This run uses the ASAP7 PDK with modified .lib files. The gates' delay, capacitance and power values were changed, so the results differ from those of the original ASAP7. The other PDK files (.lef, .gds, wire RC) are unchanged.

### src/rtl/color_seq_gen_if.sv
// Request/colour handshake between the game FSM (master) and the colour source (slave).
interface color_seq_gen_if;
  logic       pulseSeq;
  logic [3:0] colorSeq;
  logic       colorPronto;
  logic [5:0] genCount;

  modport master (
    output pulseSeq,
    input  colorSeq,
    input  colorPronto,
    input  genCount
  );

  modport slave (
    input  pulseSeq,
    output colorSeq,
    output colorPronto,
    output genCount
  );
endinterface

### src/rtl/color_seq_gen.sv
// Pseudo-random colour source: a free-running 16-bit LFSR is sampled on each request, limited
// against long runs of one colour, and presented with a fixed-width registered pronto pulse.
module color_seq_gen #(
  parameter logic [15:0] SEED          = 16'hACE1,
  parameter int unsigned PRONTO_CYCLES = 2,
  parameter int unsigned MAX_REPEAT    = 2
) (
  input logic             clock,
  input logic             reset,
  color_seq_gen_if.slave  bus
);

  typedef enum logic [1:0] {StIdle, StGen, StReady, StRelease} state_e;

  localparam logic [3:0] ProntoLast = 4'(PRONTO_CYCLES - 1);
  localparam logic [2:0] MaxRep     = 3'(MAX_REPEAT);

  state_e      state_q, state_d;
  logic [15:0] lfsr_q, lfsr_d;
  logic [1:0]  last_idx_q, last_idx_d;
  logic [2:0]  rep_cnt_q, rep_cnt_d;
  logic [3:0]  dwn_q, dwn_d;
  logic [3:0]  color_q, color_d;
  logic        pronto_q, pronto_d;
  logic [5:0]  gen_cnt_q, gen_cnt_d;
  logic [1:0]  cand_idx, gen_idx;
  logic        fb;

  function automatic logic [3:0] enc(input logic [1:0] idx);
    return {2'b00, idx} + 4'd1;
  endfunction

  // LFSR advance every clock; a zero state (unreachable in practice) reloads the seed.
  always_comb begin
    fb     = lfsr_q[15] ^ lfsr_q[13] ^ lfsr_q[12] ^ lfsr_q[10];
    lfsr_d = (lfsr_q == 16'h0000) ? SEED : {lfsr_q[14:0], fb};
  end

  // Repeat limiter: bump the candidate when it would extend a run already at the limit.
  always_comb begin
    cand_idx = lfsr_q[1:0];
    gen_idx  = cand_idx;
    if ((cand_idx == last_idx_q) && (rep_cnt_q == MaxRep)) begin
      gen_idx = cand_idx + 2'd1;
    end
  end

  // FSM state register.
  always_ff @(posedge clock or posedge reset) begin
    if (reset) begin
      state_q <= StIdle;
    end else begin
      state_q <= state_d;
    end
  end

  // FSM next state; RELEASE waits for the request to drop so a held level yields one colour.
  always_comb begin
    state_d = state_q;
    unique case (state_q)
      StIdle:    if (bus.pulseSeq) state_d = StGen;
      StGen:     state_d = StReady;
      StReady:   if (dwn_q == 4'd0) state_d = StRelease;
      StRelease: if (!bus.pulseSeq) state_d = StIdle;
      default:   state_d = StIdle;
    endcase
  end

  // FSM outputs and datapath next values; pronto and genCount are registered one stage
  // behind READY, so genCount steps on the same edge that pronto falls.
  always_comb begin
    color_d    = color_q;
    last_idx_d = last_idx_q;
    rep_cnt_d  = rep_cnt_q;
    dwn_d      = dwn_q;
    gen_cnt_d  = gen_cnt_q;
    pronto_d   = (state_q == StReady);
    unique case (state_q)
      StGen: begin
        color_d    = enc(gen_idx);
        last_idx_d = gen_idx;
        rep_cnt_d  = (gen_idx == last_idx_q) ? rep_cnt_q + 3'd1 : 3'd1;
        dwn_d      = ProntoLast;
      end
      StReady: begin
        if (dwn_q != 4'd0) dwn_d = dwn_q - 4'd1;
      end
      default: ;
    endcase
    if (pronto_q && !pronto_d) begin
      gen_cnt_d = gen_cnt_q + 6'd1;
    end
  end

  // Datapath and output registers.
  always_ff @(posedge clock or posedge reset) begin
    if (reset) begin
      lfsr_q     <= SEED;
      last_idx_q <= 2'd0;
      rep_cnt_q  <= 3'd0;
      dwn_q      <= 4'd0;
      color_q    <= 4'b0000;
      pronto_q   <= 1'b0;
      gen_cnt_q  <= 6'd0;
    end else begin
      lfsr_q     <= lfsr_d;
      last_idx_q <= last_idx_d;
      rep_cnt_q  <= rep_cnt_d;
      dwn_q      <= dwn_d;
      color_q    <= color_d;
      pronto_q   <= pronto_d;
      gen_cnt_q  <= gen_cnt_d;
    end
  end

  assign bus.colorSeq    = color_q;
  assign bus.colorPronto = pronto_q;
  assign bus.genCount    = gen_cnt_q;

endmodule

### src/flat_wrapper.sv
// flat-port wrapper written by rule: the top's interface ports become plain ports
module color_seq_gen_flat 
#(
  parameter logic [15:0] SEED          = 16'hACE1,
  parameter int unsigned PRONTO_CYCLES = 2,
  parameter int unsigned MAX_REPEAT    = 2
)
  (clock, reset, bus_pulseSeq, bus_colorSeq, bus_colorPronto, bus_genCount);
  color_seq_gen_if bus_i ();
  input logic clock;
  input logic reset;
  input wire logic [$bits(bus_i.pulseSeq)-1:0] bus_pulseSeq;
  output wire logic [$bits(bus_i.colorSeq)-1:0] bus_colorSeq;
  output wire logic [$bits(bus_i.colorPronto)-1:0] bus_colorPronto;
  output wire logic [$bits(bus_i.genCount)-1:0] bus_genCount;
  assign bus_i.pulseSeq = bus_pulseSeq;
  assign bus_colorSeq = bus_i.colorSeq;
  assign bus_colorPronto = bus_i.colorPronto;
  assign bus_genCount = bus_i.genCount;
  color_seq_gen #(.SEED(SEED), .PRONTO_CYCLES(PRONTO_CYCLES), .MAX_REPEAT(MAX_REPEAT)) u_core (.clock(clock), .reset(reset), .bus(bus_i));
endmodule
### config.mk
export PLATFORM = asap7
export DESIGN_NAME = color_seq_gen_flat
export DESIGN_NICKNAME = d
export VERILOG_FILES = /design/src/rtl/color_seq_gen_if.sv /design/src/rtl/color_seq_gen.sv /design/src/flat_wrapper.sv
export SDC_FILE = /design/constraint.sdc
export NUM_CORES = 1
export LEC_CHECK = 0
export ABC_CLOCK_PERIOD_IN_PS = 357
export BUFFER_PORTS_ARGS = -buffer_cell BUFx3_ASAP7_75t_R
export CORE_MARGIN = 2
export CORE_UTILIZATION = 55
export CORNER = TC
export DETAILED_ROUTE_END_ITERATION = 8
export MAX_ROUTING_LAYER = M5
export PLACE_DENSITY = 0.87
export SETUP_SLACK_MARGIN = 30.0
export SLEW_MARGIN = 20
export SYNTH_ARGS = -nofsm -noshare
export SYNTH_HDL_FRONTEND = slang
export SYNTH_SLANG_ARGS = --single-unit
export TC_NLDM_LIB_FILES = /design/modified/asap7sc7p5t_AO_RVT_TT_nldm_211120.lib /design/modified/asap7sc7p5t_INVBUF_RVT_TT_nldm_220122.lib /design/modified/asap7sc7p5t_OA_RVT_TT_nldm_211120.lib /design/modified/asap7sc7p5t_SIMPLE_RVT_TT_nldm_211120.lib /design/modified/asap7sc7p5t_SEQ_RVT_TT_nldm_220123.lib
### constraint.sdc
# times in ps, capacitances in fF
create_clock -name clock -period 357 [get_ports clock]
set_input_delay 71.4 -clock clock [delete_from_list [all_inputs] [get_ports clock]]
set_output_delay 71.4 -clock clock [all_outputs]
set_load 1 [all_outputs]
### asap7_excerpts/config.mk
# From asap7/config.mk (excerpt)
# The design's config.mk overrides what is set with ?=.
export DONT_USE_CELLS          = *x1p*_ASAP7* *xp*_ASAP7*
export DONT_USE_CELLS          += SDF* ICG*
export PLACE_DENSITY ?= 0.60
export MIN_ROUTING_LAYER       ?= M2
export MIN_CLK_ROUTING_LAYER   ?= M4
export MAX_ROUTING_LAYER       ?= M7
### asap7_excerpts/tech.lef
# From asap7/lef/asap7_tech_1x_201209.lef (excerpt)
LAYER M2
  TYPE ROUTING ;
  DIRECTION HORIZONTAL ;
  WIDTH 0.018 ;
  PITCH 0.045 0.036 ;
END M2
LAYER M3
  TYPE ROUTING ;
  DIRECTION VERTICAL ;
  PITCH 0.036 ;
  WIDTH 0.018 ;
END M3
LAYER M4
  TYPE ROUTING ;
  DIRECTION HORIZONTAL ;
  PITCH 0.048 ;
  WIDTH 0.024 ;
END M4
LAYER M5
  TYPE ROUTING ;
  DIRECTION VERTICAL ;
  PITCH 0.048 ;
  WIDTH 0.024 ;
END M5
LAYER M6
  TYPE ROUTING ;
  DIRECTION HORIZONTAL ;
  PITCH 0.064 ;
  WIDTH 0.032 ;
END M6
LAYER M7
  TYPE ROUTING ;
  DIRECTION VERTICAL ;
  PITCH 0.064 ;
  WIDTH 0.032 ;
  TYPE ROUTING ;
  DIRECTION VERTICAL ;
END M7
# From asap7/lef/asap7sc7p5t_28_R_1x_220121a.lef (excerpt)
SITE asap7sc7p5t
  CLASS CORE ;
  SIZE 0.054 BY 0.270 ;
END asap7sc7p5t
### asap7_excerpts/setRC.tcl
# From asap7/setRC.tcl (excerpt)
# Resistance in kohm and capacitance in fF, per um of wire. Final timing uses extracted values instead.
set_layer_rc -layer M2 -resistance 4.62311E-02 -capacitance 1.84542E-01
set_layer_rc -layer M3 -resistance 3.63251E-02 -capacitance 1.53955E-01
set_layer_rc -layer M4 -resistance 2.03083E-02 -capacitance 1.89434E-01
set_layer_rc -layer M5 -resistance 1.93005E-02 -capacitance 1.71593E-01
set_layer_rc -layer M6 -resistance 1.18619E-02 -capacitance 1.76146E-01
set_layer_rc -layer M7 -resistance 1.25311E-02 -capacitance 1.47030E-01
set_wire_rc -signal -resistance 3.23151E-02 -capacitance 1.73323E-01
set_wire_rc -clock -resistance 5.13971E-02 -capacitance 1.44549E-01
### asap7_excerpts/modified/cells.lib
/* modified .lib: these are not the original PDK's values */
/* Excerpt of the modified library that the flow read. Cells: for some kinds of gate, the type with
   the most instances after synthesis (run 1). It also covers part of the worst setup path after
   synthesis (run 1). Some of that path's arcs have their delay table, with only the index points
   near the path's slews and loads. Of an arc's conditions, only those that set its delay on the
   path are kept. The other tables are samples, cut to their first index points. Units and nominal
   conditions, the same in each file, are given once. Everything else is left out. */
/* /design/modified/asap7sc7p5t_AO_RVT_TT_nldm_211120.lib (modified) */
library (asap7sc7p5t_AO_RVT_TT_nldm_211120) {
  delay_model : table_lookup;
  capacitive_load_unit (1,ff);
  leakage_power_unit : "1pW";
  time_unit : "1ps";
  voltage_unit : "1V";
  nom_voltage : 0.7;
  lu_table_template (delay_template_7x7_x1) {
    variable_1 : input_net_transition;
    variable_2 : total_output_net_capacitance;
  }
  cell (AO21x1_ASAP7_75t_R) {
    area : 0.08748;
    leakage_power () {
      value : 75.2265;
    }
    pin (Y) {
      direction : output;
      function : "(A1 * A2) + (B)";
      timing () {
        related_pin : "A2";
        timing_sense : positive_unate;
        timing_type : combinational;
        cell_fall (delay_template_7x7_x1) {
          index_1 ("10, 20");
          index_2 ("1.44, 2.88");
          values ( \
            "32.9108, 40.1385", \
            "37.1541, 44.5107" \
          );
        }
      }
    }
    pin (A1) {
      direction : input;
      capacitance : 0.44482;
    }
    pin (A2) {
      direction : input;
      capacitance : 0.456016;
    }
    pin (B) {
      direction : input;
      capacitance : 0.45659;
    }
  }
  cell (AOI21x1_ASAP7_75t_R) {
    area : 0.11664;
    pin (Y) {
      direction : output;
      function : "(!A1 * !B) + (!A2 * !B)";
      timing () {
        related_pin : "A2";
        timing_sense : negative_unate;
        timing_type : combinational;
        cell_rise (delay_template_7x7_x1) {
          index_1 ("10, 20, 40");
          index_2 ("0.36, 0.72");
          values ( \
            "14.389, 16.3908", \
            "17.5814, 19.904", \
            "22.1008, 24.9237" \
          );
        }
      }
    }
    pin (A1) {
      direction : input;
      capacitance : 0.890016;
    }
    pin (A2) {
      direction : input;
      capacitance : 0.770631;
    }
    pin (B) {
      direction : input;
      capacitance : 0.907496;
    }
  }
}
/* /design/modified/asap7sc7p5t_INVBUF_RVT_TT_nldm_220122.lib (modified) */
library (asap7sc7p5t_INVBUF_RVT_TT_nldm_211120) {
  lu_table_template (delay_template_7x7_x1) {
    variable_1 : input_net_transition;
    variable_2 : total_output_net_capacitance;
  }
  power_lut_template (power_template_7x7_x1) {
    variable_1 : input_transition_time;
    variable_2 : total_output_net_capacitance;
  }
  cell (BUFx2_ASAP7_75t_R) {
    area : 0.0729;
    leakage_power () {
      value : 62.756;
    }
    pin (Y) {
      direction : output;
      function : "A";
      timing () {
        related_pin : "A";
        timing_sense : positive_unate;
        timing_type : combinational;
        cell_rise (delay_template_7x7_x1) {
          index_1 ("5, 10");
          index_2 ("1.44, 2.88, 5.76");
          values ( \
            "17.6533, 21.1095, 27.3377", \
            "19.5063, 22.89, 29.2323" \
          );
        }
      }
    }
    pin (A) {
      direction : input;
      capacitance : 0.55565;
    }
  }
  cell (INVx1_ASAP7_75t_R) {
    area : 0.04374;
    leakage_power () {
      value : 32.23;
    }
    pin (Y) {
      direction : output;
      function : "!A";
      timing () {
        related_pin : "A";
        timing_sense : negative_unate;
        timing_type : combinational;
        cell_rise (delay_template_7x7_x1) {
          index_1 ("5, 10");
          index_2 ("0.72, 1.44, 2.88");
          values ( \
            "5.59479, 7.97141, 12.6162", \
            "7.04648, 9.40888, 14.0234" \
          );
        }
      }
      internal_power () {
        related_pin : "A";
        rise_power (power_template_7x7_x1) {
          index_1 ("5, 10");
          index_2 ("0.72, 1.44, 2.88");
          values ( \
            "0.159265, 0.163432, 0.166247", \
            "0.15227, 0.156202, 0.157406" \
          );
        }
      }
    }
    pin (A) {
      direction : input;
      capacitance : 0.700519;
    }
  }
}
/* /design/modified/asap7sc7p5t_OA_RVT_TT_nldm_211120.lib (modified) */
library (asap7sc7p5t_OA_RVT_TT_nldm_211120) {
  lu_table_template (delay_template_7x7_x1) {
    variable_1 : input_net_transition;
    variable_2 : total_output_net_capacitance;
  }
  cell (OAI22x1_ASAP7_75t_R) {
    area : 0.1458;
    leakage_power () {
      value : 117.882;
    }
    pin (Y) {
      direction : output;
      function : "(!A1 * !A2) + (!B1 * !B2)";
      timing () {
        related_pin : "A1";
        timing_sense : negative_unate;
        timing_type : combinational;
        cell_rise (delay_template_7x7_x1) {
          index_1 ("5, 10");
          index_2 ("0.72, 1.44, 2.88");
          values ( \
            "8.87873, 11.4205, 16.3833", \
            "9.94986, 12.4992, 17.5025" \
          );
        }
      }
    }
    pin (A1) {
      direction : input;
      capacitance : 0.856216;
    }
    pin (A2) {
      direction : input;
      capacitance : 0.96656;
    }
    pin (B1) {
      direction : input;
      capacitance : 0.782998;
    }
    pin (B2) {
      direction : input;
      capacitance : 0.897432;
    }
  }
}
/* /design/modified/asap7sc7p5t_SIMPLE_RVT_TT_nldm_211120.lib (modified) */
library (asap7sc7p5t_SIMPLE_RVT_TT_nldm_211120) {
  lu_table_template (delay_template_7x7_x1) {
    variable_1 : input_net_transition;
    variable_2 : total_output_net_capacitance;
  }
  power_lut_template (power_template_7x7_x1) {
    variable_1 : input_transition_time;
    variable_2 : total_output_net_capacitance;
  }
  cell (AND2x2_ASAP7_75t_R) {
    area : 0.08748;
    leakage_power () {
      value : 92.8673;
    }
    pin (Y) {
      direction : output;
      function : "(A * B)";
      timing () {
        related_pin : "A";
        timing_sense : positive_unate;
        timing_type : combinational;
        cell_rise (delay_template_7x7_x1) {
          index_1 ("5, 10");
          index_2 ("1.44, 2.88, 5.76");
          values ( \
            "17.267, 20.451, 25.983", \
            "18.3433, 21.5178, 27.071" \
          );
        }
      }
    }
    pin (A) {
      direction : input;
      capacitance : 0.463993;
    }
    pin (B) {
      direction : input;
      capacitance : 0.505269;
    }
  }
  cell (MAJx2_ASAP7_75t_R) {
    area : 0.13122;
    leakage_power () {
      value : 159.279;
    }
    pin (Y) {
      direction : output;
      function : "(A * B) + (A * C) + (B * C)";
      timing () {
        related_pin : "A";
        timing_sense : positive_unate;
        timing_type : combinational;
        cell_rise (delay_template_7x7_x1) {
          index_1 ("5, 10");
          index_2 ("1.44, 2.88, 5.76");
          values ( \
            "32.4917, 38.2572, 48.0467", \
            "34.7034, 40.4575, 50.2465" \
          );
        }
      }
    }
    pin (A) {
      direction : input;
      capacitance : 0.663356;
    }
    pin (B) {
      direction : input;
      capacitance : 1.25176;
    }
    pin (C) {
      direction : input;
      capacitance : 1.0645;
    }
  }
  cell (NAND2x1_ASAP7_75t_R) {
    area : 0.08748;
    leakage_power () {
      value : 75.7255;
    }
    pin (Y) {
      direction : output;
      function : "(!A) + (!B)";
      timing () {
        related_pin : "A";
        timing_sense : negative_unate;
        timing_type : combinational;
        cell_rise (delay_template_7x7_x1) {
          index_1 ("5, 10, 20");
          index_2 ("0.72, 1.44, 2.88");
          values ( \
            "10.0658, 12.9411, 18.5491", \
            "11.7297, 14.6994, 20.2887", \
            "15.2782, 18.1919, 23.8505" \
          );
        }
      }
      internal_power () {
        related_pin : "B";
        rise_power (power_template_7x7_x1) {
          index_1 ("5, 10, 20");
          index_2 ("0.72, 1.44, 2.88");
          values ( \
            "0.188078, 0.19556, 0.201619", \
            "0.180679, 0.186541, 0.193321", \
            "0.173359, 0.177819, 0.184575" \
          );
        }
      }
    }
    pin (A) {
      direction : input;
      capacitance : 0.831754;
    }
    pin (B) {
      direction : input;
      capacitance : 0.831878;
    }
  }
  cell (NOR2x1_ASAP7_75t_R) {
    area : 0.08748;
    leakage_power () {
      value : 43.4933;
    }
    pin (Y) {
      direction : output;
      function : "(!A * !B)";
      timing () {
        related_pin : "A";
        timing_sense : negative_unate;
        timing_type : combinational;
        cell_rise (delay_template_7x7_x1) {
          index_1 ("5, 10");
          index_2 ("0.72, 1.44, 2.88");
          values ( \
            "9.11622, 11.872, 17.301", \
            "10.5931, 13.3707, 18.8279" \
          );
        }
      }
    }
    pin (A) {
      direction : input;
      capacitance : 0.811102;
    }
    pin (B) {
      direction : input;
      capacitance : 0.823916;
    }
  }
  cell (OR3x1_ASAP7_75t_R) {
    area : 0.08748;
    leakage_power () {
      value : 42.4782;
    }
    pin (Y) {
      direction : output;
      function : "(A) + (B) + (C)";
    }
    pin (A) {
      direction : input;
      capacitance : 0.443632;
    }
    pin (B) {
      direction : input;
      capacitance : 0.414797;
    }
    pin (C) {
      direction : input;
      capacitance : 0.415011;
    }
  }
  cell (OR4x1_ASAP7_75t_R) {
    area : 0.10206;
    pin (Y) {
      direction : output;
      function : "(A) + (B) + (C) + (D)";
      timing () {
        related_pin : "D";
        timing_sense : positive_unate;
        timing_type : combinational;
        cell_fall (delay_template_7x7_x1) {
          index_1 ("10, 20");
          index_2 ("0.72, 1.44");
          values ( \
            "48.6131, 53.8482", \
            "51.0182, 56.2802" \
          );
        }
      }
    }
    pin (A) {
      direction : input;
      capacitance : 0.447131;
    }
    pin (B) {
      direction : input;
      capacitance : 0.413891;
    }
    pin (C) {
      direction : input;
      capacitance : 0.410833;
    }
    pin (D) {
      direction : input;
      capacitance : 0.425424;
    }
  }
  cell (TIEHIx1_ASAP7_75t_R) {
    area : 0.04374;
    leakage_power () {
      value : 0.517331;
    }
    pin (H) {
      direction : output;
      function : "1";
    }
  }
  cell (XNOR2x2_ASAP7_75t_R) {
    area : 0.16038;
    leakage_power () {
      value : 182.133;
    }
    pin (Y) {
      direction : output;
      function : "(A * B) + (!A * !B)";
    }
    pin (A) {
      direction : input;
      capacitance : 0.797577;
    }
    pin (B) {
      direction : input;
      capacitance : 0.771085;
    }
  }
  cell (XOR2x2_ASAP7_75t_R) {
    area : 0.16038;
    pin (Y) {
      direction : output;
      function : "(A * !B) + (!A * B)";
      timing () {
        related_pin : "A";
        timing_sense : positive_unate;
        timing_type : combinational;
        when : "!B";
        cell_fall (delay_template_7x7_x1) {
          index_1 ("40, 80");
          index_2 ("1.44, 2.88");
          values ( \
            "48.1031, 52.7662", \
            "60.9997, 65.8892" \
          );
        }
      }
    }
    pin (A) {
      direction : input;
      capacitance : 0.755086;
    }
    pin (B) {
      direction : input;
      capacitance : 0.797065;
    }
  }
}
/* /design/modified/asap7sc7p5t_SEQ_RVT_TT_nldm_220123.lib (modified) */
library (asap7sc7p5t_SEQ_RVT_TT_nldm_220123) {
  lu_table_template (delay_template_7x7) {
    variable_1 : input_net_transition;
    variable_2 : total_output_net_capacitance;
  }
  power_lut_template (passive_power_template_7x1) {
    variable_1 : input_transition_time;
  }
  cell (DFFASRHQNx1_ASAP7_75t_R) {
    area : 0.37908;
    leakage_power () {
      value : 176.019;
    }
    pin (QN) {
      direction : output;
      function : "IQN";
      timing () {
        related_pin : "CLK";
        timing_sense : non_unate;
        timing_type : rising_edge;
        cell_fall (delay_template_7x7) {
          index_1 ("5, 10, 20");
          index_2 ("2.88, 5.76, 11.52");
          values ( \
            "102.841, 123.387, 156.458", \
            "105.486, 126.033, 159.111", \
            "110.628, 131.179, 164.259" \
          );
        }
      }
    }
    pin (CLK) {
      direction : input;
      capacitance : 0.490673;
      internal_power () {
        when : "(!D * !RESETN * !SETN * !QN)";
        rise_power (passive_power_template_7x1) {
          index_1 ("5, 10, 20");
          values ( \
            "0.405861, 0.401444, 0.394027" \
          );
        }
      }
    }
    pin (D) {
      direction : input;
      capacitance : 0.59538;
    }
    pin (RESETN) {
      direction : input;
      capacitance : 0.784177;
    }
    pin (SETN) {
      direction : input;
      capacitance : 1.14422;
    }
    ff (IQN,IQNN) {
      clear : "!SETN";
      clocked_on : "CLK";
      next_state : "!D";
      preset : "!RESETN";
    }
  }
}
# results with the modified .lib
# Use of the excerpt's cells after synthesis (run 1)

Instances and area:

| cell                          | number | area (sq um) |
|---|---|---|
| DFFASRHQNx1                   | 37     | 14.026 |
| INVx1                         | 29     | 1.268 |
| NAND2x1                       | 11     | 0.962 |
| OR3x1                         | 8      | 0.700 |
| AND2x2                        | 7      | 0.612 |
| AO21x1                        | 7      | 0.612 |
| BUFx2                         | 6      | 0.437 |
| XNOR2x2                       | 5      | 0.802 |
| XOR2x2                        | 3      | 0.481 |
| OAI22x1                       | 3      | 0.437 |
| AOI21x1                       | 2      | 0.233 |
| OR4x1                         | 2      | 0.204 |
| MAJx2                         | 1      | 0.131 |
| NOR2x1                        | 1      | 0.087 |
| TIEHIx1                       | 1      | 0.044 |
| types not in the excerpt (18) | 36     | 4.082 |
| all cells                     | 159    | 25.121 |

# Worst setup path after synthesis (run 1), arc by arc

OpenSTA, ideal clock, no wires.

Path type: flip-flop to flip-flop
Clock arrival at the launching flip-flop: 0.0 ps

Arc by arc:

| cell        | arc     | edges      | slew at the input (ps) | load (fF) | arc delay (ps) | output arrival (ps) |
|---|---|---|---|---|---|---|
| DFFASRHQNx1 | CLK->QN | rise->fall | 0.0                    | 4.64      | 112.7          | 112.7 |
| XOR2x2      | A->Y    | fall->fall | 75.5                   | 1.22      | 58.8           | 171.5 |
| OR4x1       | D->Y    | fall->fall | 16.8                   | 0.46      | 48.3           | 219.8 |
| AO21x1      | A2->Y   | fall->fall | 16.8                   | 2.01      | 38.7           | 258.5 |
| AOI21x1     | A2->Y   | fall->rise | 27.1                   | 0.60      | 20.8           | 279.4 |

Data arrival time: 279.4 ps
Required time: 314.2 ps
Setup slack: 34.9 ps

# results with the modified .lib
==> results by group, run 1 <==
Logic synthesis
  • Yosys Warn Count: 1
  • Most frequent cells after synthesis: DFFASRHQNx1, INVx1, NAND2x1, OR3x1
  • Sequential area share after synthesis: 55.8%
  • Asr flop ratio synth: 100%
  • Synth Register Bits: 37
  • Synthesized area per cell: around 0.16 um^2
  • Most common cell in the netlist: DFFASRHQNx1
  • Synth Flop Type: DFFASRHQNx1
  • Share of the synthesized area in the top cell type: 55.8%
  • Synth top area cells: DFFASRHQNx1, INVx1, NAND2x1
  • Post-synth top area cell: DFFASRHQNx1
  • Cells after Synth: between 150 and 200
  • Yosys cell types: 33
  • Mapped cell area: 25.1 um^2

STA
  • Relative slew slack: 36.2%
  • Clk_skew: between 6 and 7 ps
  • WHS: roughly 29 ps
  • Final setup violation count: 0
  • RSZ-0062 raised after global routing: no
  • Final Cycle Share: between 80% and 90%
  • F_max: 3140 MHz
  • Worst Tran Pin Value: 204 ps
  • Pins over their slew limit: 0
  • Clock period minus worst slack: approximately 320 ps
  • Setup TNS: 0 ps
  • Final number of hold-violating endpoints: 0

Drt
  • Post-route ant nets: 0
  • Vias per Instance: around 6.1
  • Routed WL: 408 um
  • DR WL M4: 38 um
  • Vias: 1607
  • Drt drc: 0
  • Drt wl/cell: around 1.6 um
  • Routed length on M3: 216 um
  • DR pass1 iterations: 3
  • Routed M2 length: 140 um
  • Initial drt markers: 26

Clocking
  • Worst skew pair latency: about 57 ps
  • Max clock buf depth: 2
  • CTS tree: built
  • H-tree levels: 2
  • TritonCTS Buffers: 5
  • Clk slew on worst S/H paths: 39 ps
  • TritonCTS Sinks: 37
  • Post-CTS resize count: 0
  • Root buf cell: BUFx2

Worst setup path
  • Worst setup SP type: flop
  • Reg2reg path depth: 4
  • Setup slack, reg-to-reg: about 38 ps
  • Max FO, Critical Path: 6
  • Critical path arrival: ~350 ps
  • Critical path capture point type: flop
  • Crit path kind: flop to flop
  • Critical R2R Launch: u_core.bus.genCount[0]
  • Worst r2r dst: u_core.bus.genCount[5]
  • Worst EP required: 385 ps

GRT
  • Global-route wire length before repair: around 660 um
  • Vias in the first global route: 1443
  • GR Overflow Total: 0
  • Largest net degree at the start of global routing: 27
  • GRT Total Usage: 5.86%

Cells and area
  • Antenna diode count: 0
  • Final nets: 217
  • Area Growth Syn to Fin: 20.1%
  • Ratio of cells with drive above 1 in the final layout: 24.2%
  • Non-Filler Cell Area, Final: about 30 um^2

Hold path
  • Hold/Removal Path Class: input port to asynchronous set/reset pin

Floorplanning
  • Die height: 10.8 um
  • I/O pin total: 14
  • Die W: 10.8 um
  • Die ar.: 116 um^2
  • Core outline area: 43.4 um^2
  • Initial core utilization: 57.9%
  • Num rows: 24

Outcome
  • Status: finished clean

Power
  • Clk pwr share: between 15 and 20%
  • Internal power: 0.000374 W
  • P_sw: 0.000154 W
  • Sw Ratio: 29.1%
  • Sequential Power Share: 47.2%
  • Pwr Density: 17500 mW/mm^2
  • Max IR drop VDD: 3.95 mV
  • Leakage: ~12 nW
  • Pwr Total: 0.000528 W
  • Combinational Power Share: around 36%

Place
  • GPL Wtd Cong: 0.575
  • Post-place instance area: 28.9 um^2
  • IO buf count: 12
  • Post-detail-place hpwl: around 310 um

Run
  • Max Cap Violations: 0
## worst max path at each step
stage                                        end  slack, ps                    from  depth (start not counted)
after floorplan             u_core.last_idx_q[0]         35        u_core.lfsr_q[1]                          4
after global placement    u_core.bus.genCount[5]         45  u_core.bus.genCount[0]                          4
after detailed placement  u_core.bus.genCount[5]         41  u_core.bus.genCount[0]                          4
after CTS                 u_core.bus.genCount[5]         36  u_core.bus.genCount[0]                          4
after global routing      u_core.bus.genCount[5]         29  u_core.bus.genCount[0]                          4
final                     u_core.bus.genCount[5]         38  u_core.bus.genCount[0]                          4
## area by class of cell
class | count | area, um^2
tap | 48 | 1.40
timing repair buffer | 19 | 1.66
tie | 38 | 1.66
multi-input combinational | 83 | 9.08
clock inverter | 1 | 0.0729
clock buffer | 7 | 0.919
sequential | 37 | 14.0
inverter | 30 | 1.34
fill | 214 | 13.2
## metrics by stage
| step | utilization [%] | instances | setup slack [ps] |
|---|---|---|---|
| 2_1_floorplan | - | 195 | 34.9 |
| 3_3_place_gp | 66.6 | 252 | 45.0 |
| 3_5_place_dp | 66.6 | 252 | 40.7 |
| 4_1_cts | 68.9 | 260 | 35.5 |
| 5_1_grt | 69.5 | 263 | 28.6 |
| 6_report | 69.5 | 263 | 38.0 |
## cells by family (layout without fill, tap and decap cells)
family / count (synthesis) / count (layout) / synth area share, %
AND/OR/NAND/NOR: 47 / 47 / 17.9
AO/OA/AOI/OAI: 25 / 25 / 11.3
other: 2 / 38 / 0.348
flip-flops: 37 / 37 / 55.8
buffers and inverters: 37 / 57 / 7.66
XOR/XNOR: 10 / 10 / 6.50
adder cells (fa/ha/maj): 1 / 1 / 0.522
## timing repair
item,in CTS,in global routing
setup buffers,0,3
hold buffers,0,0
setup endpoints to repair,0,1
## state kept, by name, indices dropped and copies added (netlist names)
register	count
u_core.lfsr_q	16
u_core.bus.genCount	6
u_core.dwn_q	4
u_core.bus.colorSeq	3
u_core.rep_cnt_q	3
u_core.last_idx_q	2
u_core.state_q	2
u_core.bus.colorPronto	1
## placed cells by master (no fill, tap or decap), types with 2 or more instances in the layout
cell / Yosys / routed
OR5x1: 4 / 4
OR4x1: 2 / 2
XOR2x2: 3 / 3
DFFASRHQNx1: 37 / 37
XNOR2x2: 5 / 5
AO21x1: 7 / 7
BUFx3: 0 / 19
AND5x1: 3 / 3
OR3x1: 8 / 8
OA21x2: 2 / 2
BUFx2: 6 / 5
OA211x2: 2 / 2
AND4x1: 3 / 3
AND3x1: 4 / 4
XNOR2x1: 2 / 2
INVx3: 1 / 2
OAI22x1: 3 / 3
AND2x2: 7 / 7
AO32x1: 3 / 3
AOI21x1: 2 / 2
OR2x2: 2 / 2
OAI21x1: 3 / 3
INVx1: 29 / 29
NAND2x1: 11 / 11
TIEHIx1: 1 / 37
## power groups by stage
stage	clock [W]	sequential, W	combinational [W]
CTS	0.0000906	0.000249	0.000182
detailed placement	0	0.000255	0.000182
global placement	0	0.000254	0.000179
floorplan	0	0.000249	0.000149
finish	0.0000899	0.000249	0.000189
global route	0.0000935	0.000252	0.000199
## per-layer routing
layer | vias up | GRT usage (%) | share of wire, %
M1 | 591 | - | -
M2 | 901 | 9.47 | 34
M3 | 98 | 9.18 | 53
M4 | 17 | 1.99 | 9.3
M5 | 0 | 1.21 | 3.2
M6 | 0 | - | 0
M7 | - | - | 0
## worst max-delay path, cell delays in order, from the launching register on
cell and delay [ps]:
DFFASRHQNx1 112, OR2x2 43, AO21x2 46, OR5x1 69
XNOR2x1 20
(Power assumes the default switching activity.)
==> run 2: changes to the inputs <==
--- a/config.mk
+++ b/config.mk
@@ -10,10 +10,13 @@
 export CORE_MARGIN = 2
 export CORE_UTILIZATION = 55
 export CORNER = TC
+export CTS_CLUSTER_SIZE = 14
 export DETAILED_ROUTE_END_ITERATION = 8
 export MAX_ROUTING_LAYER = M5
 export PLACE_DENSITY = 0.87
+export REMOVE_ABC_BUFFERS = 1
 export SETUP_SLACK_MARGIN = 30.0
+export SKIP_CTS_REPAIR_TIMING = 1
 export SLEW_MARGIN = 20
 export SYNTH_ARGS = -nofsm -noshare
 export SYNTH_HDL_FRONTEND = slang
# results with the modified .lib
==> run 2 against run 1 <==
Effect of this change:
- critical path depth unchanged
- total power decreased by 7.3%
- worst setup slack improved by 3.3 ps
- critical endpoint is now u_core.last_idx_q[0]
==> results by group, run 2 (synthesis results as in run 1) <==
STA
  • Setup TNS: 0 ps
  • Pins over their slew limit: 0
  • Clk_skew: between 4 and 5 ps
  • Final Cycle Share: between 80% and 90%
  • Final worst slack: 41.4 ps
  • Worst Tran Pin Value: 131 ps
  • Final setup violation count: 0
  • RSZ-0062 raised after global routing: no
  • Relative slew slack: around three fifths
  • Clock period minus worst slack: 316 ps
  • Final number of hold-violating endpoints: 0
  • F_max: between 3000 and 4000 MHz

Place
  • GPL Wtd Cong: 0.584
  • Post-place instance area: 29.0 um^2
  • Post-detail-place hpwl: 295 um
  • Placed cell count: 253
  • Place WS: 40.4 ps
  • IO buf count: 12

GRT
  • GR Overflow Total: 0
  • Vias in the first global route: 1447
  • Global-route wire length before repair: 662 um
  • GRT Total Usage: 5.93%
  • Largest net degree at the start of global routing: 23

Clocking
  • CTS tree: built
  • TritonCTS Buffers: 5
  • Root buf cell: BUFx2
  • Worst skew pair latency: 54 ps
  • H-tree levels: 2
  • TritonCTS Sinks: 37
  • Max clock buf depth: 2
  • Clk slew on worst S/H paths: approximately 34 ps

Cells and area
  • Filler cells: 218
  • Max reg flops: 16
  • Non-Filler Cell Area, Final: ~30 um^2
  • Area Growth Syn to Fin: 17.6%
  • Fin cells: between 200 and 300
  • Most frequent cells in the layout: DFFASRHQNx1, TIEHIx1, INVx1
  • Ratio of cells with drive above 1 in the final layout: between 20% and 30%
  • Final nets: between 200 and 250
  • Largest Register: u_core.lfsr_q
  • Antenna diode count: 0

Power
  • Clk pwr share: 12.3%
  • Combinational Power Share: 36.9%
  • Max IR drop VDD: 2.79 mV
  • Sw Ratio: 29.7%
  • Sequential Power Share: between 50% and 60%
  • Leakage: 11.4 nW
  • Pwr Density: 16600 mW/mm^2
  • Internal power: 0.000344 W
  • P_sw: 0.000146 W

Worst setup path
  • Max FO, Critical Path: 4
  • Worst EP required: 384 ps
  • Worst setup SP type: flop
  • Critical path capture point type: flop
  • Crit path kind: flop to flop
  • Critical path arrival: 343 ps

Drt
  • DR WL M4: between 30 and 40 um
  • Vias per Instance: just over 6
  • Routed M2 length: 139 um
  • Vias: 1568
  • Post-route ant nets: 0
  • DR pass1 iterations: 4
  • Routed length on M3: about 200 um
  • Initial drt markers: 42
  • Drt drc: 0
  • Routed WL: 396 um
  • Drt wl/cell: 1.52 um

Floorplanning
  • I/O pin total: 14
  • Core outline area: ~43 um^2
  • Initial core utilization: 57.9%
  • Die W: 10.8 um
  • Die ar.: about 120 um^2
  • Die height: 10.8 um
  • Num rows: 24

Outcome
  • Status: finished clean

Hold path
  • Hold/Removal Path Class: input port to asynchronous set/reset pin

Run
  • Max Cap Violations: 0
## run 2: metrics by stage
step	power (W)	utilization, %	hold slack, ps
6_report	0.000490	68.1	14.9
5_1_grt	0.000506	68.1	13.7
4_1_cts	0.000491	68.1	13.9
3_5_place_dp	0.000435	66.8	74.5
3_3_place_gp	0.000433	66.8	72.4
2_1_floorplan	0.000389	-	71.8
## run 2: final timing paths
check,startpoint,end,slack [ps],cells after the start
max,u_core.lfsr_q[1],u_core.last_idx_q[0],41,4
min,reset,u_core.lfsr_q[12],15,2
max reg2reg,u_core.lfsr_q[1],u_core.last_idx_q[0],41,4
min reg2reg,u_core.lfsr_q[3],u_core.lfsr_q[4],69,1
max in group asynchronous,reset,u_core.dwn_q[2],233,3
min in group clock,bus_pulseSeq,u_core.state_q[0],33,2
## run 2: routing by layer
layer,global-route usage (%),up-vias,share of wire [%]
M7,-,-,0
M6,-,0,0
M5,1.83,0,3.5
M4,1.89,12,9.6
M3,8.99,94,51
M2,9.54,877,35
M1,-,585,-
## run 2: power groups by stage
stage	clock [W]	sequential [W]	combinational (W)
final	0.0000602	0.000249	0.000180
after global routing	0.0000651	0.000251	0.000190
after CTS	0.0000609	0.000249	0.000182
after detailed placement	0	0.000254	0.000181
after global placement	0	0.000254	0.000179
after floorplan	0	0.000256	0.000133
## run 2: critical path: stages, from the launching register on
cell         delay, ps
DFFASRHQNx1        121
XOR2x2              57
OR4x1               49
AO21x1              40
AOI21x1             22
## run 2: layout make-up
class                   instances  area, um^2  area share (%)
flip-flops and latches         37        14.0            47.5
inverters                      30        1.34            4.54
tie cells                      38        1.66            5.62
repair buffers                 17        1.49            5.03
multi-input cells              83        9.08            30.7
well taps                      48        1.40            4.74
clock buffers                   7       0.554            1.87
==> run 3: changes to the inputs <==
--- a/config.mk
+++ b/config.mk
@@ -5,10 +5,10 @@
 export SDC_FILE = /design/constraint.sdc
 export NUM_CORES = 1
 export LEC_CHECK = 0
-export ABC_CLOCK_PERIOD_IN_PS = 357
+export ABC_CLOCK_PERIOD_IN_PS = 265
 export BUFFER_PORTS_ARGS = -buffer_cell BUFx3_ASAP7_75t_R
 export CORE_MARGIN = 2
-export CORE_UTILIZATION = 55
+export CORE_UTILIZATION = 53
 export CORNER = TC
 export CTS_CLUSTER_SIZE = 14
 export DETAILED_ROUTE_END_ITERATION = 8
==> constraint.sdc (replaced) <==
# times in ps, capacitances in fF
create_clock -name clock -period 265 [get_ports clock]
set_input_delay 53 -clock clock [delete_from_list [all_inputs] [get_ports clock]]
set_output_delay 53 -clock clock [all_outputs]
set_load 1 [all_outputs]
# results with the modified .lib
==> run 3 against run 2 <==
Effect of this change:
- the flow now finishes with violations (setup timing)
- register-to-register slack worse by 76 ps
- combinational power up 120%
- total power up 69%
- first-iteration DRC count down 4.8%
- flip-flop and latch count unchanged
- design area up 16%
- hold slack worse by 4.1 ps
- largest cell class unchanged
- highest routed layer unchanged
==> results by group, run 3 (synthesis results as in run 1) <==
STA
  • Pins over their slew limit: 0
  • Relative slew slack: 57.1%
  • RSZ-0062 raised after global routing: yes
  • Clock period minus worst slack: 300 ps
  • Final number of hold-violating endpoints: 0
  • Clk_skew: 5.03 ps
  • Final Cycle Share: 113%
  • Final setup violation count: 15
  • Final worst slack: -34.7 ps
  • F_max: 3340 MHz
  • Setup TNS: -226 ps
  • WHS: 10.8 ps
  • Worst Tran Pin Value: roughly 140 ps

Clocking
  • CTS tree: built
  • TritonCTS Sinks: 37
  • Worst skew pair latency: 56 ps
  • TritonCTS Buffers: 5
  • Root buf cell: BUFx2
  • Clk slew on worst S/H paths: ~38 ps
  • H-tree levels: 2
  • Max clock buf depth: 2

Power
  • P_sw: approximately 0.00024 W
  • Sequential Power Share: 39.0%
  • Max IR drop VDD: 4.71 mV
  • Pwr Density: between 20000 and 25000 mW/mm^2
  • Combinational Power Share: 47.2%
  • Internal power: approximately 0.00059 W
  • Leakage: 14.7 nW
  • Clk pwr share: 13.8%
  • Sw Ratio: 28.8%

Place
  • Post-place instance area: 30.3 um^2
  • Place WS: -35.5 ps
  • GPL Wtd Cong: 0.603
  • Post-detail-place hpwl: 317 um
  • IO buf count: 12

Drt
  • Vias: 1775
  • Vias per Instance: 5.92
  • Initial drt markers: 40
  • Routed WL: 463 um
  • Post-route ant nets: 0
  • Drt drc: 0
  • Drt wl/cell: 1.54 um
  • DR pass1 iterations: 4

GRT
  • GRT Total Usage: 5.58%
  • Largest net degree at the start of global routing: 18
  • Global-route wire length before repair: 663 um
  • GR Overflow Total: 0
  • Vias in the first global route: 1524

Worst setup path
  • Worst setup SP type: flop
  • Critical path arrival: 328 ps
  • Max FO, Critical Path: 3
  • Worst EP required: around 300 ps
  • Crit path kind: flop to flop
  • Setup slack, reg-to-reg: -35 ps
  • Reg2reg path depth: 4
  • Critical path capture point type: flop

Cells and area
  • Ratio of cells with drive above 1 in the final layout: 38.1%
  • Filler cells: between 150 and 200
  • Final nets: ~250
  • Max reg flops: 16
  • Antenna diode count: 0
  • Area Growth Syn to Fin: 36.1%
  • Most frequent cells in the layout: BUFx3, DFFASRHQNx1, TIEHIx1
  • Commonest non-fill, non-tap cell in the layout: BUFx3
  • Largest Register: u_core.lfsr_q
  • Fin util: ~78%
  • Non-Filler Cell Area, Final: around 34 um^2

Hold path
  • Worst Hold Path Cells: 2
  • Hold/Removal Path Class: input port to flop

Floorplanning
  • I/O pin total: 14
  • Core outline area: 44.1 um^2
  • Num rows: 24
  • Die height: 10.9 um
  • Die ar.: 118 um^2
  • Die W: between 10 and 15 um
  • Initial core utilization: 57.0%

Outcome
  • Status: complete, but fails checks
  • Failing checks: setup timing

Run
  • Max Cap Violations: 0
run 3: layer usage:
metal  vias up  wire (um)  GRT usage [%]  part of all wire, %
M5           0         15           2.35                  3.2
M6           0          0              -                    0
M4          14         48           1.89                   10
M7           -          0              -                    0
M2         975        155           8.55                   33
M1         666          -              -                    -
M3         120        243           8.27                   52
run 3: area by class of cell:
type | count | area, um^2 | share of cell area, %
clock buffers | 6 | 0.802 | 2.35
tie cells | 38 | 1.66 | 4.86
flip-flops and latches | 37 | 14.0 | 41.0
inverters | 30 | 1.40 | 4.09
clock inverters | 2 | 0.117 | 0.341
well taps | 48 | 1.40 | 4.09
multi-input cells | 83 | 9.49 | 27.8
repair buffers | 56 | 5.29 | 15.5
run 3: path summary, 6_finish.rpt:
kind | endpoint | start
worst max-delay path | u_core.last_idx_q[0] | u_core.last_idx_q[1]
worst min-delay path | u_core.state_q[0] | bus_pulseSeq
worst max register to register | u_core.last_idx_q[0] | u_core.last_idx_q[1]
worst min register to register | u_core.lfsr_q[12] | u_core.lfsr_q[11]
max in group asynchronous | u_core.dwn_q[0] | reset
min in group asynchronous | u_core.lfsr_q[12] | reset
run 3: critical path, cell delays in order, from the launching register on:
cell         delay, ps
DFFASRHQNx1        114
XOR2x2              49
OR4x1               49
AO21x1              39
AOI21x1             21
run 3: power by group through the flow:
stage	sequential, W	combinational, W	clock, W
after detailed placement	0.000332	0.000293	0
after global placement	0.000331	0.000290	0
after CTS	0.000324	0.000295	0.000115
after global routing	0.000326	0.000407	0.000120
final	0.000323	0.000391	0.000114
after floorplan	0.000344	0.000179	0
run 3: metrics by stage:
stage / power [W] / cells
finish: 0.000829 / 300
global route: 0.000852 / 300
CTS: 0.000733 / 276
detailed placement: 0.000625 / 268
global placement: 0.000621 / 268
floorplan: 0.000524 / 188
